File: config.mk
export PLATFORM = ihp-sg13g2
export DESIGN_NAME = sysid_check_master
export DESIGN_NICKNAME = d
export VERILOG_FILES = /design/src/rtl/sysid_pkg.sv /design/src/rtl/avalon_read_timer.sv /design/src/rtl/sysid_check_master.sv
export SDC_FILE = /design/constraint.sdc
export NUM_CORES = 1
export LEC_CHECK = 0
export BUFFER_PORTS_ARGS = -buffer_cell sg13g2_buf_2
export CORE_ASPECT_RATIO = 0.8
export CORE_MARGIN = 22
export CORE_UTILIZATION = 53
export CTS_CLUSTER_DIAMETER = 40
export DETAILED_ROUTE_END_ITERATION = 10
export HOLD_SLACK_MARGIN = 0.12
export PLACE_DENSITY = 0.81
export SLEW_MARGIN = 20
export SYNTH_ARGS = -nofsm -noshare
export SYNTH_HDL_FRONTEND = slang
export SYNTH_SLANG_ARGS = --single-unit
File: constraint.sdc
create_clock -name clock -period 1.7 [get_ports clock]
set_input_delay 0.17 -clock clock [delete_from_list [all_inputs] [get_ports clock]]
set_output_delay 0.17 -clock clock [all_outputs]
set_load 0.03 [all_outputs]
File: src/rtl/sysid_pkg.sv
// Shared types and constants for the system-ID check master and its hold-off timer.
package sysid_pkg;

    localparam int unsigned DATA_W = 32;
    localparam int unsigned WAIT_W = 16;

    localparam logic SYSID_ADDR_ID = 1'b0;
    localparam logic SYSID_ADDR_TS = 1'b1;

    typedef enum logic [2:0] {
        IDLE   = 3'd0,
        RD_ID  = 3'd1,
        RD_TS  = 3'd2,
        EVAL   = 3'd3,
        FINISH = 3'd4
    } state_t;

    // Sticky result flags reported to the boot/debug logic.
    typedef struct packed {
        logic done;
        logic pass;
        logic id_ok;
        logic ts_ok;
        logic timeout;
    } status_t;

endpackage

File: src/rtl/avalon_read_timer.sv
// Saturating waitrequest hold-off counter; flags expiry on the cycle the limit is reached.
module avalon_read_timer
    import sysid_pkg::*;
#(
    parameter int unsigned LIMIT = 255
) (
    input  logic clk,
    input  logic rst_n,
    input  logic i_clear,
    input  logic i_hold,
    output logic o_expire_c
);

    localparam logic [WAIT_W-1:0] CNT_MAX  = '1;
    localparam logic [WAIT_W-1:0] LIMIT_M1 = WAIT_W'(LIMIT - 1);

    logic [WAIT_W-1:0] r_count;

    always_ff @(posedge clk or negedge rst_n) begin
        if (!rst_n) begin
            r_count <= '0;
        end else if (i_clear) begin
            r_count <= '0;
        end else if (i_hold && (r_count != CNT_MAX)) begin
            r_count <= r_count + WAIT_W'(1);
        end
    end

    // Current held cycle is the LIMIT-th one in a row.
    assign o_expire_c = i_hold && (r_count >= LIMIT_M1);

endmodule

File: src/rtl/sysid_check_master.sv
// Avalon-MM read-only master: reads sysid ID and timestamp, compares them with
// build-time values and reports sticky pass/fail/timeout status.
module sysid_check_master
    import sysid_pkg::*;
#(
    parameter logic [DATA_W-1:0] EXPECTED_ID        = 32'd0,
    parameter logic [DATA_W-1:0] EXPECTED_TIMESTAMP = 32'd1360941996,
    parameter int unsigned       TIMEOUT_CYCLES     = 255,
    parameter bit                AUTO_START         = 1'b1
) (
    input  logic              clock,
    input  logic              reset_n,
    input  logic              start,
    output logic              address,
    output logic              read,
    input  logic              waitrequest,
    input  logic [DATA_W-1:0] readdata,
    output logic              busy,
    output logic              done,
    output logic              pass,
    output logic              id_ok,
    output logic              ts_ok,
    output logic              timeout,
    output logic [DATA_W-1:0] captured_id,
    output logic [DATA_W-1:0] captured_ts
);

    state_t            r_state, w_next;
    status_t           r_stat, w_stat;
    logic              r_auto, w_auto;
    logic              r_busy, w_busy;
    logic              r_read, w_read;
    logic              r_addr, w_addr;
    logic [DATA_W-1:0] r_cap_id, w_cap_id;
    logic [DATA_W-1:0] r_cap_ts, w_cap_ts;

    logic w_xfer;
    logic w_hold;
    logic w_clear;
    logic w_expire;

    assign w_xfer  = r_read && !waitrequest;
    assign w_hold  = r_read && waitrequest;
    assign w_clear = w_xfer || (w_next != r_state);

    avalon_read_timer #(
        .LIMIT (TIMEOUT_CYCLES)
    ) u_timer (
        .clk        (clock),
        .rst_n      (reset_n),
        .i_clear    (w_clear),
        .i_hold     (w_hold),
        .o_expire_c (w_expire)
    );

    // Next state plus next value of every registered output.
    always_comb begin
        w_next   = r_state;
        w_stat   = r_stat;
        w_auto   = r_auto;
        w_busy   = r_busy;
        w_cap_id = r_cap_id;
        w_cap_ts = r_cap_ts;

        case (r_state)
            IDLE: begin
                if (start || r_auto) begin
                    w_next = RD_ID;
                    w_auto = 1'b0;
                    w_stat = '0;
                    w_busy = 1'b1;
                end
            end
            RD_ID: begin
                if (w_xfer) begin
                    w_cap_id = readdata;
                    w_next   = RD_TS;
                end else if (w_expire) begin
                    w_next         = FINISH;
                    w_stat.timeout = 1'b1;
                    w_stat.pass    = 1'b0;
                    w_stat.id_ok   = 1'b0;
                    w_stat.ts_ok   = 1'b0;
                end
            end
            RD_TS: begin
                if (w_xfer) begin
                    w_cap_ts = readdata;
                    w_next   = EVAL;
                end else if (w_expire) begin
                    w_next         = FINISH;
                    w_stat.timeout = 1'b1;
                    w_stat.pass    = 1'b0;
                    w_stat.id_ok   = 1'b0;
                    w_stat.ts_ok   = 1'b0;
                end
            end
            EVAL: begin
                w_stat.id_ok = (r_cap_id == EXPECTED_ID);
                w_stat.ts_ok = (r_cap_ts == EXPECTED_TIMESTAMP);
                w_stat.pass  = (r_cap_id == EXPECTED_ID) && (r_cap_ts == EXPECTED_TIMESTAMP);
                w_next       = FINISH;
            end
            FINISH: begin
                w_stat.done = 1'b1;
                w_busy      = 1'b0;
                w_next      = IDLE;
            end
            default: begin
                w_next = IDLE;
            end
        endcase

        // Bus strobes follow the state being entered, so they only move on transitions.
        w_read = (w_next == RD_ID) || (w_next == RD_TS);
        w_addr = (w_next == RD_TS) ? SYSID_ADDR_TS : SYSID_ADDR_ID;
    end

    always_ff @(posedge clock or negedge reset_n) begin
        if (!reset_n) begin
            r_state  <= IDLE;
            r_stat   <= '0;
            r_auto   <= AUTO_START;
            r_busy   <= 1'b0;
            r_read   <= 1'b0;
            r_addr   <= SYSID_ADDR_ID;
            r_cap_id <= '0;
            r_cap_ts <= '0;
        end else begin
            r_state  <= w_next;
            r_stat   <= w_stat;
            r_auto   <= w_auto;
            r_busy   <= w_busy;
            r_read   <= w_read;
            r_addr   <= w_addr;
            r_cap_id <= w_cap_id;
            r_cap_ts <= w_cap_ts;
        end
    end

    assign address     = r_addr;
    assign read        = r_read;
    assign busy        = r_busy;
    assign done        = r_stat.done;
    assign pass        = r_stat.pass;
    assign id_ok       = r_stat.id_ok;
    assign ts_ok       = r_stat.ts_ok;
    assign timeout     = r_stat.timeout;
    assign captured_id = r_cap_id;
    assign captured_ts = r_cap_ts;

endmodule

==> metrics.cfg, run 1 <==
[place]
gp_congestion=0.5694
place_area_um2=8326
hpwl_mm=12.15
port_buffers=107
place_ws_ns=0.3250
dp.cells=445

[drt]
vias_per_cell=6.088
firstDrtPassIters=4
drt_iter0_drc=162
avgRoutedWirePerCell_um=31.69
drc=0
detail_route.wirelength_mm=15.84
drtAntennaViolNets=0
vias=3044

[synthesis]
syn-num-nets=350
yosysTopAreaCell=dfrbpq_1
synth_top_area_share=0.6229
synth.most_common_cell=dfrbpq_1
synthCells=314
postSynthAreaPerCell_um2=23.04
yosys_warnings=1
yosysUniqueCellTypes=32
yosys-top-cells-count=dfrbpq_1 (92), mux2_1 (62), nor4_1 (20)
synth_area_leaders=dfrbpq_1 (62%), mux2_1 (16%), nor4_1 (3.0%)
ys_ff_latch=92
synth-main-ff-cell=dfrbpq_1
yosysSeqAreaShare=0.6229
syn-cell-area_um2=7236

[run]
maxCapViolCount=0

[timing]
drv_fanout=1
worst_pin_slew_ns=0.3770
fin_ws_ns=0.2935
min_period_over_period=0.8273
hold_viol=0
finalClockSkew_ns=0.002816
rsz0062_at_grt=false
whs_ns=0.2209
fin_crit_ns=1.406
tns_ns=0
final-setup-viol-count=0
slew_viol_final=0
max_freq_ghz=0.7110
max-slew-margin-rel=0.8496

[floorplan]
nWellTaps=0
die_w_um=174.6
dieArea_um2=25940
design.portCount=108
start_util=0.5450
fp-row-count=27
core_area_um2=13280
die_h_um=148.5

[pwr]
irDropWorstVdd_v=0.008614
leakagePower_nw=327.6
powerDensity_nw_per_um2=884.6

[global_routing]
antenna_found_initial=0
grt_pass1_wl_mm=23.82
grt_usage=0.08232
overflow=0
grt_pass1_vias=3341
grt_max_degree=17

[critical_path]
worst-endpoint-required_ns=1.91
worstSetupPathType=register to register
worstPathArrival_ns=1.62
cp-end-kind=register
crit_fanout=8
start_kind=register
rr_worst_depth=6

[clocking]
clkLatencyLatePin_ns=0.33
post_cts_resize_count=0
clkSinkCount=92
ctsHtreeMaxLevel=4
clockRootBuffer=buf_4
post_cts.repair.setup_buffers=0
cts_buffer_depth=2
numCtsBuffers=17
cts_tree=built
clk_pin_slew_worst_paths_ns=0.04

[final_layout]
design_area_um2=9295
synthToLayoutAreaGrowth_pct=28.46
final_cells=500
fillers=547
drive_gt1_frac=0.2800
diodes=0
fin_nets=534

[status]
violations=fanout limit
outcome=finished with violations

[hold_path]
worstHoldPathCells=5
hold_class=input port to register

-- cells by family after synthesis --
logic type,share of synthesized area
flops,0.6229
simple gates,0.1339
mux,0.1555
buf+inv,0.02984
compound gates,0.03985
xor+xnor,0.01805
-- per-stage QoR --
step                      power, mW  utilization
after global routing          8.524       0.7002
final                         8.223       0.7002
after CTS                     8.234       0.7002
after floorplan               6.000            -
after global placement        6.883       0.6272
after detailed placement      6.942       0.6272
-- routing by layer --
metal   GRT usage  wire (um)
Metal3     0.1293       6905
Metal2     0.2096       8667
Metal4  0.0008949        250
Metal5          0         20
-- where the power goes --
| part | internal, mW | switching [mW] |
|---|---|---|
| combinational | 1.03 | 1.45 |
| clock | 0.716 | 0.522 |
| sequential | 4.06 | 0.450 |
| total | 5.80 | 2.42 |
-- state kept, by name, summed over array words and instances (netlist names), 3 cells and up --
register / count
captured_ts: 32
captured_id: 32
u_timer.r_count: 16
r_state: 3
-- critical path, cell delays in order, from the launching register on --
cell	delay [ns]
dfrbpq_1	0.22
inv_1	0.10
nand2_1	0.15
nor3_1	0.13
buf_1	0.20
buf_1	0.26
mux2_1	0.23
-- repair_timing --
item | CTS | global route
hold buffers | 34 | 0
endpoints found under the hold margin | 68 | 0
endpoints found under the setup margin | 0 | 0
-- cell usage in the layout (no fill, tap or decap), drive strengths merged, types with 3 or more instances in the layout --
master	instances
a21o	4
a22oi	3
nor2	20
nand4	10
xor2	4
a21oi	13
o21ai	8
or2	3
nor4	22
and2	4
nand3	6
inv	18
dfrbpq	92
nor3	9
buf	159
mux2	62
nand2	14
xnor2	5
dlygate4sd3	34
-- final timing paths --
path / to / slack [ns] / start
worst max-delay path: captured_ts[24]$_DFFE_PN0P_ / 0.29 / r_state[0]$_DFF_PN0_
worst min-delay path: u_timer.r_count[9]$_DFFE_PN0P_ / 0.22 / start
worst max register to register: captured_ts[24]$_DFFE_PN0P_ / 0.29 / r_state[0]$_DFF_PN0_
worst min register to register: r_auto$_DFFE_PN1P_ / 0.29 / r_auto$_DFFE_PN1P_
max in group asynchronous: captured_id[7]$_DFFE_PN0P_ / 0.73 / reset_n
min in group asynchronous: busy$_DFFE_PN0P_ / 0.43 / reset_n
-- area by class of cell --
type	count	area [um^2]	share of cell area
clock inverters	4	21.77	0.002342
multi-input cells	197	2513	0.2703
inverters	14	76.20	0.008198
clock buffers	17	391.9	0.04216
flip-flops and latches	92	4507	0.4849
repair buffers	176	1785	0.1921
Power figures use the tool's default switching activity.
==> run 2, diff against run 1 <==
CORE_UTILIZATION = 48   (was 53)
PLACE_DENSITY = 0.78   (was 0.81)
clock period = 1.2 ns   (was 1.7 ns; I/O delays follow)
==> run 2 against run 1 <==
Net effect: the run ends with fanout limit, setup timing unresolved; global-route usage fell by 0.21 points; non-clock buffer count rose by 35; sequential cell count did not move; cell area rose by 5.8%; register-to-register slack got worse by 0.30 ns; power rose by 45%; sequential share of layout area fell by 2.4 points; fmax rose by 16%; first-iteration DRC count fell by 3.7%; combinational power rose by 51%; routed wire length rose by 4.1%; highest routed layer unchanged.
==> metrics.cfg, run 2 (synthesized netlist as in run 1, its figures left out) <==
[final_layout]
synthToLayoutAreaGrowth_pct=35.88  ; was 28.46%
regArea_um2=4531  ; was 4507 um^2
final_cell_mix=buf_2 (124), dfrbpq_1 (79), mux2_1 (62)  ; was buf_2 (110), dfrbpq_1 (92), mux2_1 (62)
multiInputGateArea_um2=2644  ; was 2513 um^2
fin_nets=569  ; was 534
fillers=613  ; was 547
diodes=0  ; unchanged
layout_commonest_cell=buf_2  ; unchanged
drive_gt1_frac=0.3551  ; was 0.2800

[global_routing]
antenna_found_initial=0  ; unchanged
grt_pass1_wl_mm=24.83  ; was 23.82 mm
grt_pass1_vias=3502  ; was 3,341
grt_max_degree=17  ; unchanged
grt_usage=0.08018  ; was 0.08232
overflow=0  ; unchanged

[drt]
vias=3241  ; was 3,044
drtAntennaViolNets=0  ; unchanged
firstDrtPassIters=4  ; unchanged
drt_iter0_drc=156  ; was 162
drc=0  ; unchanged
detail_route.wirelength_mm=16.50  ; was 15.84 mm
vias_per_cell=6.058  ; was 6.088
avgRoutedWirePerCell_um=30.84  ; was 31.69 um

[floorplan]
dieArea_um2=27880  ; was 25,940 um^2
die_h_um=153.8  ; was 148.5 um
fp-row-count=28  ; was 27
nWellTaps=0  ; unchanged
start_util=0.4997  ; was 0.5450
design.portCount=108  ; unchanged
core_area_um2=14480  ; was 13,280 um^2
die_w_um=181.3  ; was 174.6 um

[timing]
slew_viol_final=0  ; unchanged
hold_viol=0  ; unchanged
max-slew-margin-rel=0.8866  ; was 0.8496
max_freq_ghz=0.8257  ; was 0.7110 GHz
final-setup-viol-count=1  ; was 0
rsz0062_at_grt=true  ; was false
min_period_over_period=1.009  ; was 0.8273
fin_ws_ns=-0.01105  ; was 0.2935 ns
drv_fanout=1  ; unchanged
worst_pin_slew_ns=0.2844  ; was 0.3770 ns
tns_ns=-0.01105  ; was 0 ns
fin_crit_ns=1.211  ; was 1.406 ns
finalClockSkew_ns=0.005726  ; was 0.002816 ns

[critical_path]
worstPathArrival_ns=1.44  ; was 1.62 ns
worstSetupPathType=register to register  ; unchanged
worst-endpoint-required_ns=1.43  ; was 1.91 ns
cp-end-kind=register  ; unchanged
start_kind=register  ; unchanged
crit_fanout=8  ; unchanged

[place]
gp_congestion=0.5746  ; was 0.5694
place_ws_ns=-0.1062  ; was 0.3250 ns
port_buffers=107  ; unchanged
hpwl_mm=12.37  ; was 12.15 mm

[clocking]
ctsHtreeMaxLevel=4  ; unchanged
clockRootBuffer=buf_4  ; unchanged
cts_tree=built  ; unchanged
cts_buffer_depth=2  ; unchanged
clkSinkCount=92  ; unchanged
clkLatencyLatePin_ns=0.34  ; was 0.33 ns
clk_pin_slew_worst_paths_ns=0.04  ; about the same
numCtsBuffers=17  ; unchanged

[hold_path]
hold_class=input port to register  ; unchanged

[pwr]
powerDensity_nw_per_um2=1214  ; was 884.6 nW/um^2
leakagePower_nw=377.3  ; was 327.6 nW
irDropWorstVdd_v=0.01435  ; was 0.008614 V

[status]
violations=fanout limit, setup timing  ; was fanout limit
outcome=finished with violations  ; unchanged

[run]
maxCapViolCount=0  ; unchanged

-- run 2: report_power, final --
part           internal, mW  switching, mW
Sequential             5.77          0.640
Clock                  1.02          0.764
Combinational          1.63           2.11
-- run 2: metrics by stage --
| step | instance area (um^2) | util | hold slack, ns | instances | total power [mW] |
|---|---|---|---|---|---|
| after CTS | 9578 | 0.6615 | 0.1447 | 523 | 11.83 |
| after detailed placement | 8588 | 0.5931 | 0.2844 | 468 | 9.957 |
| after global routing | 9832 | 0.6791 | 0.1461 | 535 | 12.41 |
| after global placement | 8588 | 0.5931 | 0.2743 | 468 | 9.875 |
| after floorplan | 7236 | - | 0.2156 | 314 | 8.501 |
| final | 9832 | 0.6791 | 0.1634 | 535 | 11.93 |
-- run 2: worst paths after layout --
kind	slack (ns)	end	from	cells after the start
worst max-delay path	-0.01	u_timer.r_count[9]$_DFFE_PN0P_	u_timer.r_count[8]$_DFFE_PN0P_	7
worst min-delay path	0.16	read$_DFF_PN0_	start	4
worst max register to register	-0.01	u_timer.r_count[9]$_DFFE_PN0P_	u_timer.r_count[8]$_DFFE_PN0P_	7
worst min register to register	0.29	r_auto$_DFFE_PN1P_	r_auto$_DFFE_PN1P_	1
max in group asynchronous	0.38	captured_id[11]$_DFFE_PN0P_	reset_n	4
min in group asynchronous	0.34	timeout$_DFFE_PN0P_	reset_n	2
-- run 2: cell type report --
type                    count  area share
flip-flops and latches     92      0.4608
multi-input cells         197      0.2689
repair buffers            211      0.2205
clock buffers              17     0.03986
inverters                  14    0.007751
clock inverters             4    0.002214
-- run 2: layer usage --
layer	vias to the layer above	track usage	routed length, um
Metal1	1647	-	-
Metal2	1533	0.1938	8509
Metal3	56	0.1338	7602
Metal4	5	0	352
Metal5	-	0	34
-- run 2: what timing repair did --
action / 4_1_cts / 5_1_grt
endpoints found under the hold margin: 70 / 0
pin swaps: 1 / 18
resized for setup: 2 / 38
setup endpoints to repair: 3 / 26
cloned: 0 / 0
hold buffers: 34 / 0
setup buffers: 0 / 12
-- run 2: worst max-delay path: stages (launching register included) --
cell and delay (ns):
dfrbpq_2 0.19, nor4_2 0.14, and2_2 0.15, a221oi_1 0.09, or4_1 0.27, buf_8 0.12
buf_2 0.08, nor2_2 0.05
==> run 3, diff against run 2 <==
ABC_AREA = 1   (was unset)
CORE_UTILIZATION = 49   (was 48)
==> run 3 against run 2 <==
Net effect: non-clock buffer count is 29 higher; critical path type unchanged; first-iteration DRC count is 130% higher; worst setup slack got worse by 0.18 ns; worst hold slack improved by 0.013 ns; sequential power shrank 3.6%; routed wire length increased by 18%; the flow still finishes with violations (fanout limit, setup timing); area after synthesis up 4.8%; global-route usage rose by 1.3 points.
==> metrics.cfg, run 3 <==
[global_routing]
grt_max_degree=17  ; unchanged
grt_pass1_wl_mm=29.64  ; was 24.83 mm
grt_pass1_vias=4209  ; was 3,502
overflow=0  ; unchanged
grt_usage=0.09280  ; was 0.08018
antenna_found_initial=0  ; unchanged

[clocking]
clkSinkCount=92  ; unchanged
numCtsBuffers=17  ; unchanged
cts_tree=built  ; unchanged
clk_pin_slew_worst_paths_ns=0.03  ; was 0.04 ns
ctsHtreeMaxLevel=4  ; unchanged
cts_buffer_depth=2  ; unchanged
clkLatencyLatePin_ns=0.29  ; was 0.34 ns
clockRootBuffer=buf_8  ; was buf_4

[synthesis]
synthCells=458  ; was 314
synth_area_leaders=dfrbpq_1 (59%), nand2_1 (9.3%), o21ai_1 (8.1%)  ; was dfrbpq_1 (62%), mux2_1 (16%), nor4_1 (3.0%)
yosys-top-cells-count=nand2_1 (97), dfrbpq_1 (92), o21ai_1 (68)  ; was dfrbpq_1 (92), mux2_1 (62), nor4_1 (20)
yosys_warnings=1  ; unchanged
synth-xor-area-share=0.01913  ; was 0.01805
synth_comb_area_leader=simple AND/OR/NAND/NOR gates  ; was multiplexers
synth_top_area_share=0.5941  ; was 0.6229
yosysSeqAreaShare=0.5941  ; was 0.6229
postSynthAreaPerCell_um2=16.56  ; was 23.04 um^2
synthMuxAreaShare=0.002392  ; was 0.1555
yosysUniqueCellTypes=27  ; was 32
yosys.area_share.simple=0.2277  ; was 0.1339
yosysTopAreaCell=dfrbpq_1  ; unchanged
synth_compound_area_frac=0.09448  ; was 0.03985
ys_ff_latch=92  ; unchanged
syn-num-nets=494  ; was 350
syn-cell-area_um2=7586  ; was 7236 um^2
synth-main-ff-cell=dfrbpq_1  ; unchanged
synth.most_common_cell=nand2_1  ; was dfrbpq_1

[timing]
fin_crit_ns=1.391  ; was 1.211 ns
rsz0062_at_grt=true  ; unchanged
final-setup-viol-count=18  ; was 1
drv_fanout=1  ; unchanged
hold_viol=0  ; unchanged
slew_viol_final=0  ; unchanged
max-slew-margin-rel=0.8923  ; was 0.8866
finalClockSkew_ns=0.004950  ; was 0.005726 ns
worst_pin_slew_ns=0.2699  ; was 0.2844 ns
fin_ws_ns=-0.1915  ; was -0.01105 ns
max_freq_ghz=0.7187  ; was 0.8257 GHz
min_period_over_period=1.160  ; was 1.009

[hold_path]
hold_class=input port to register  ; unchanged
min_from=waitrequest  ; was start
hold_end=u_timer.r_count[15]$_DFFE_PN0P_  ; was read$_DFF_PN0_
worstHoldPathCells=5  ; was 4

[final_layout]
diodes=0  ; unchanged
fillers=663  ; was 613
synthToLayoutAreaGrowth_pct=41.90  ; was 35.88%
drive_gt1_frac=0.2514  ; was 0.3551
fin_nets=735  ; was 569
layout_commonest_cell=buf_2  ; unchanged
final_cell_mix=buf_2 (124), nand2_1 (91), dfrbpq_1 (89)  ; was buf_2 (124), dfrbpq_1 (79), mux2_1 (62)
final_cells=712  ; was 535

[pwr]
leakagePower_nw=372.9  ; was 377.3 nW
finalPower_mw=13.17  ; was 11.93 mW
powerDensity_nw_per_um2=1223  ; was 1214 nW/um^2
irDropWorstVdd_v=0.008821  ; was 0.01435 V

[critical_path]
worstPathArrival_ns=1.56  ; was 1.44 ns
cpPeakStageDelay_ns=0.19  ; was 0.27 ns
worstSetupPathType=register to register  ; unchanged
rr_worst_depth=10  ; was 7
slowest_stage=dfrbpq_2  ; was or4_1
worst-endpoint-required_ns=1.37  ; was 1.43 ns
crit_buf_inv=2  ; unchanged
crit_chain=nand2_2 > nor2_2 > buf_2 > nand4_1 > nor3_1 > nand4_1 > nand2_2 > buf_8 > nand3_1 > nand2_1  ; was nor4_2 > and2_2 > a221oi_1 > or4_1 > buf_8 > buf_2 > nor2_2
r2r_setup_slack_ns=-0.19  ; was -0.01 ns
timing.rr.end=u_timer.r_count[1]$_DFFE_PN0P_  ; was u_timer.r_count[9]$_DFFE_PN0P_
crit_fanout=5  ; was 8
start_kind=register  ; unchanged
cp-end-kind=register  ; unchanged
cpLargestDelayFamily=simple AND/OR/NAND/NOR gates  ; unchanged
r2r-start=u_timer.r_count[4]$_DFFE_PN0P_  ; was u_timer.r_count[8]$_DFFE_PN0P_

[drt]
drtAntennaViolNets=0  ; unchanged
drt_iter0_drc=357  ; was 156
detail_route.wirelength_mm=19.46  ; was 16.50 mm
vias_per_cell=5.966  ; was 6.058
vias=4248  ; was 3,241
firstDrtPassIters=5  ; was 4
drc=0  ; unchanged
avgRoutedWirePerCell_um=27.34  ; was 30.84 um

[run]
maxCapViolCount=0  ; unchanged

[floorplan]
nWellTaps=0  ; unchanged
design.portCount=108  ; unchanged
core_area_um2=15210  ; was 14,480 um^2
die_h_um=155.3  ; was 153.8 um
dieArea_um2=28440  ; was 27,880 um^2
die_w_um=183.1  ; was 181.3 um
fp-row-count=29  ; was 28
start_util=0.4989  ; was 0.4997

[place]
dp.cells=629  ; was 468
gp_congestion=0.5733  ; was 0.5746
port_buffers=107  ; unchanged
hpwl_mm=13.51  ; was 12.37 mm

[status]
outcome=finished with violations  ; unchanged
violations=fanout limit, setup timing  ; unchanged

[run 3: worst reg2reg max path, delay by kind of cell (launching register included)]
family / cells / stage delay (ns)
and+or+nand+nor: 8 / 0.88
buffers and inverters: 2 / 0.20
DFF: 1 / 0.19
[run 3: worst max-delay path by stage]
stage / from / endpoint / slack, ns / cells past startpoint
after floorplan: u_timer.r_count[4]$_DFFE_PN0P_ / u_timer.r_count[0]$_DFFE_PN0P_ / -0.02 / 11
after global placement: u_timer.r_count[7]$_DFFE_PN0P_ / u_timer.r_count[14]$_DFFE_PN0P_ / -0.02 / 10
after detailed placement: u_timer.r_count[10]$_DFFE_PN0P_ / u_timer.r_count[1]$_DFFE_PN0P_ / -0.09 / 12
after CTS: u_timer.r_count[7]$_DFFE_PN0P_ / u_timer.r_count[10]$_DFFE_PN0P_ / -0.05 / 10
after global routing: u_timer.r_count[4]$_DFFE_PN0P_ / u_timer.r_count[1]$_DFFE_PN0P_ / -0.30 / 10
final: u_timer.r_count[4]$_DFFE_PN0P_ / u_timer.r_count[1]$_DFFE_PN0P_ / -0.19 / 10
[run 3: power breakdown]
part	internal, mW	switching [mW]
Clock	2.11	0.984
Combinational	1.54	2.36
Sequential	5.61	0.567
[run 3: what timing repair did]
action / CTS / global route
pin swaps: 19 / 13
hold endpoints to repair: 69 / 0
resized for setup: 14 / 15
endpoints found under the setup margin: 17 / 58
setup buffers: 11 / 14
hold buffers: 35 / 0
[run 3: logic make-up (layout without fill, tap and decap cells)]
family	Yosys count	after routing
buf+inv	71	325
xor+xnor	10	10
compound gates	78	78
flops	92	92
simple gates	206	206
mux	1	1
[run 3: routing by layer]
layer / vias to the layer above / share of wire / routed length, um / global-route usage
Metal1: 2071 / - / - / -
Metal3: 190 / 0.41 / 7953 / 0.1351
Metal2: 1985 / 0.53 / 10330 / 0.2463
Metal5: - / 0.0015 / 29 / 0
Metal4: 2 / 0.059 / 1155 / 0.004032
[run 3: metrics by stage]
stage	setup WS [ns]	util	setup TNS [ns]	hold slack (ns)	instance area, um^2
floorplan	-0.01821	-	-0.2313	0.2170	7601
global placement	-0.02430	0.5932	-0.2067	0.2764	9021
detailed placement	-0.08773	0.5932	-0.9588	0.2844	9021
CTS	-0.05362	0.7002	-0.5194	0.1608	10650
global route	-0.2956	0.7079	-4.283	0.1817	10760
finish	-0.1915	0.7079	-2.450	0.1763	10760
[run 3: cell type report]
class	instances	area (um^2)	area share
flip-flops and latches	92	4512	0.4192
multi-input cells	295	2662	0.2473
clock inverters	4	21.77	0.002023
inverters	53	290.3	0.02697
clock buffers	28	829.2	0.07703
repair buffers	240	2449	0.2275
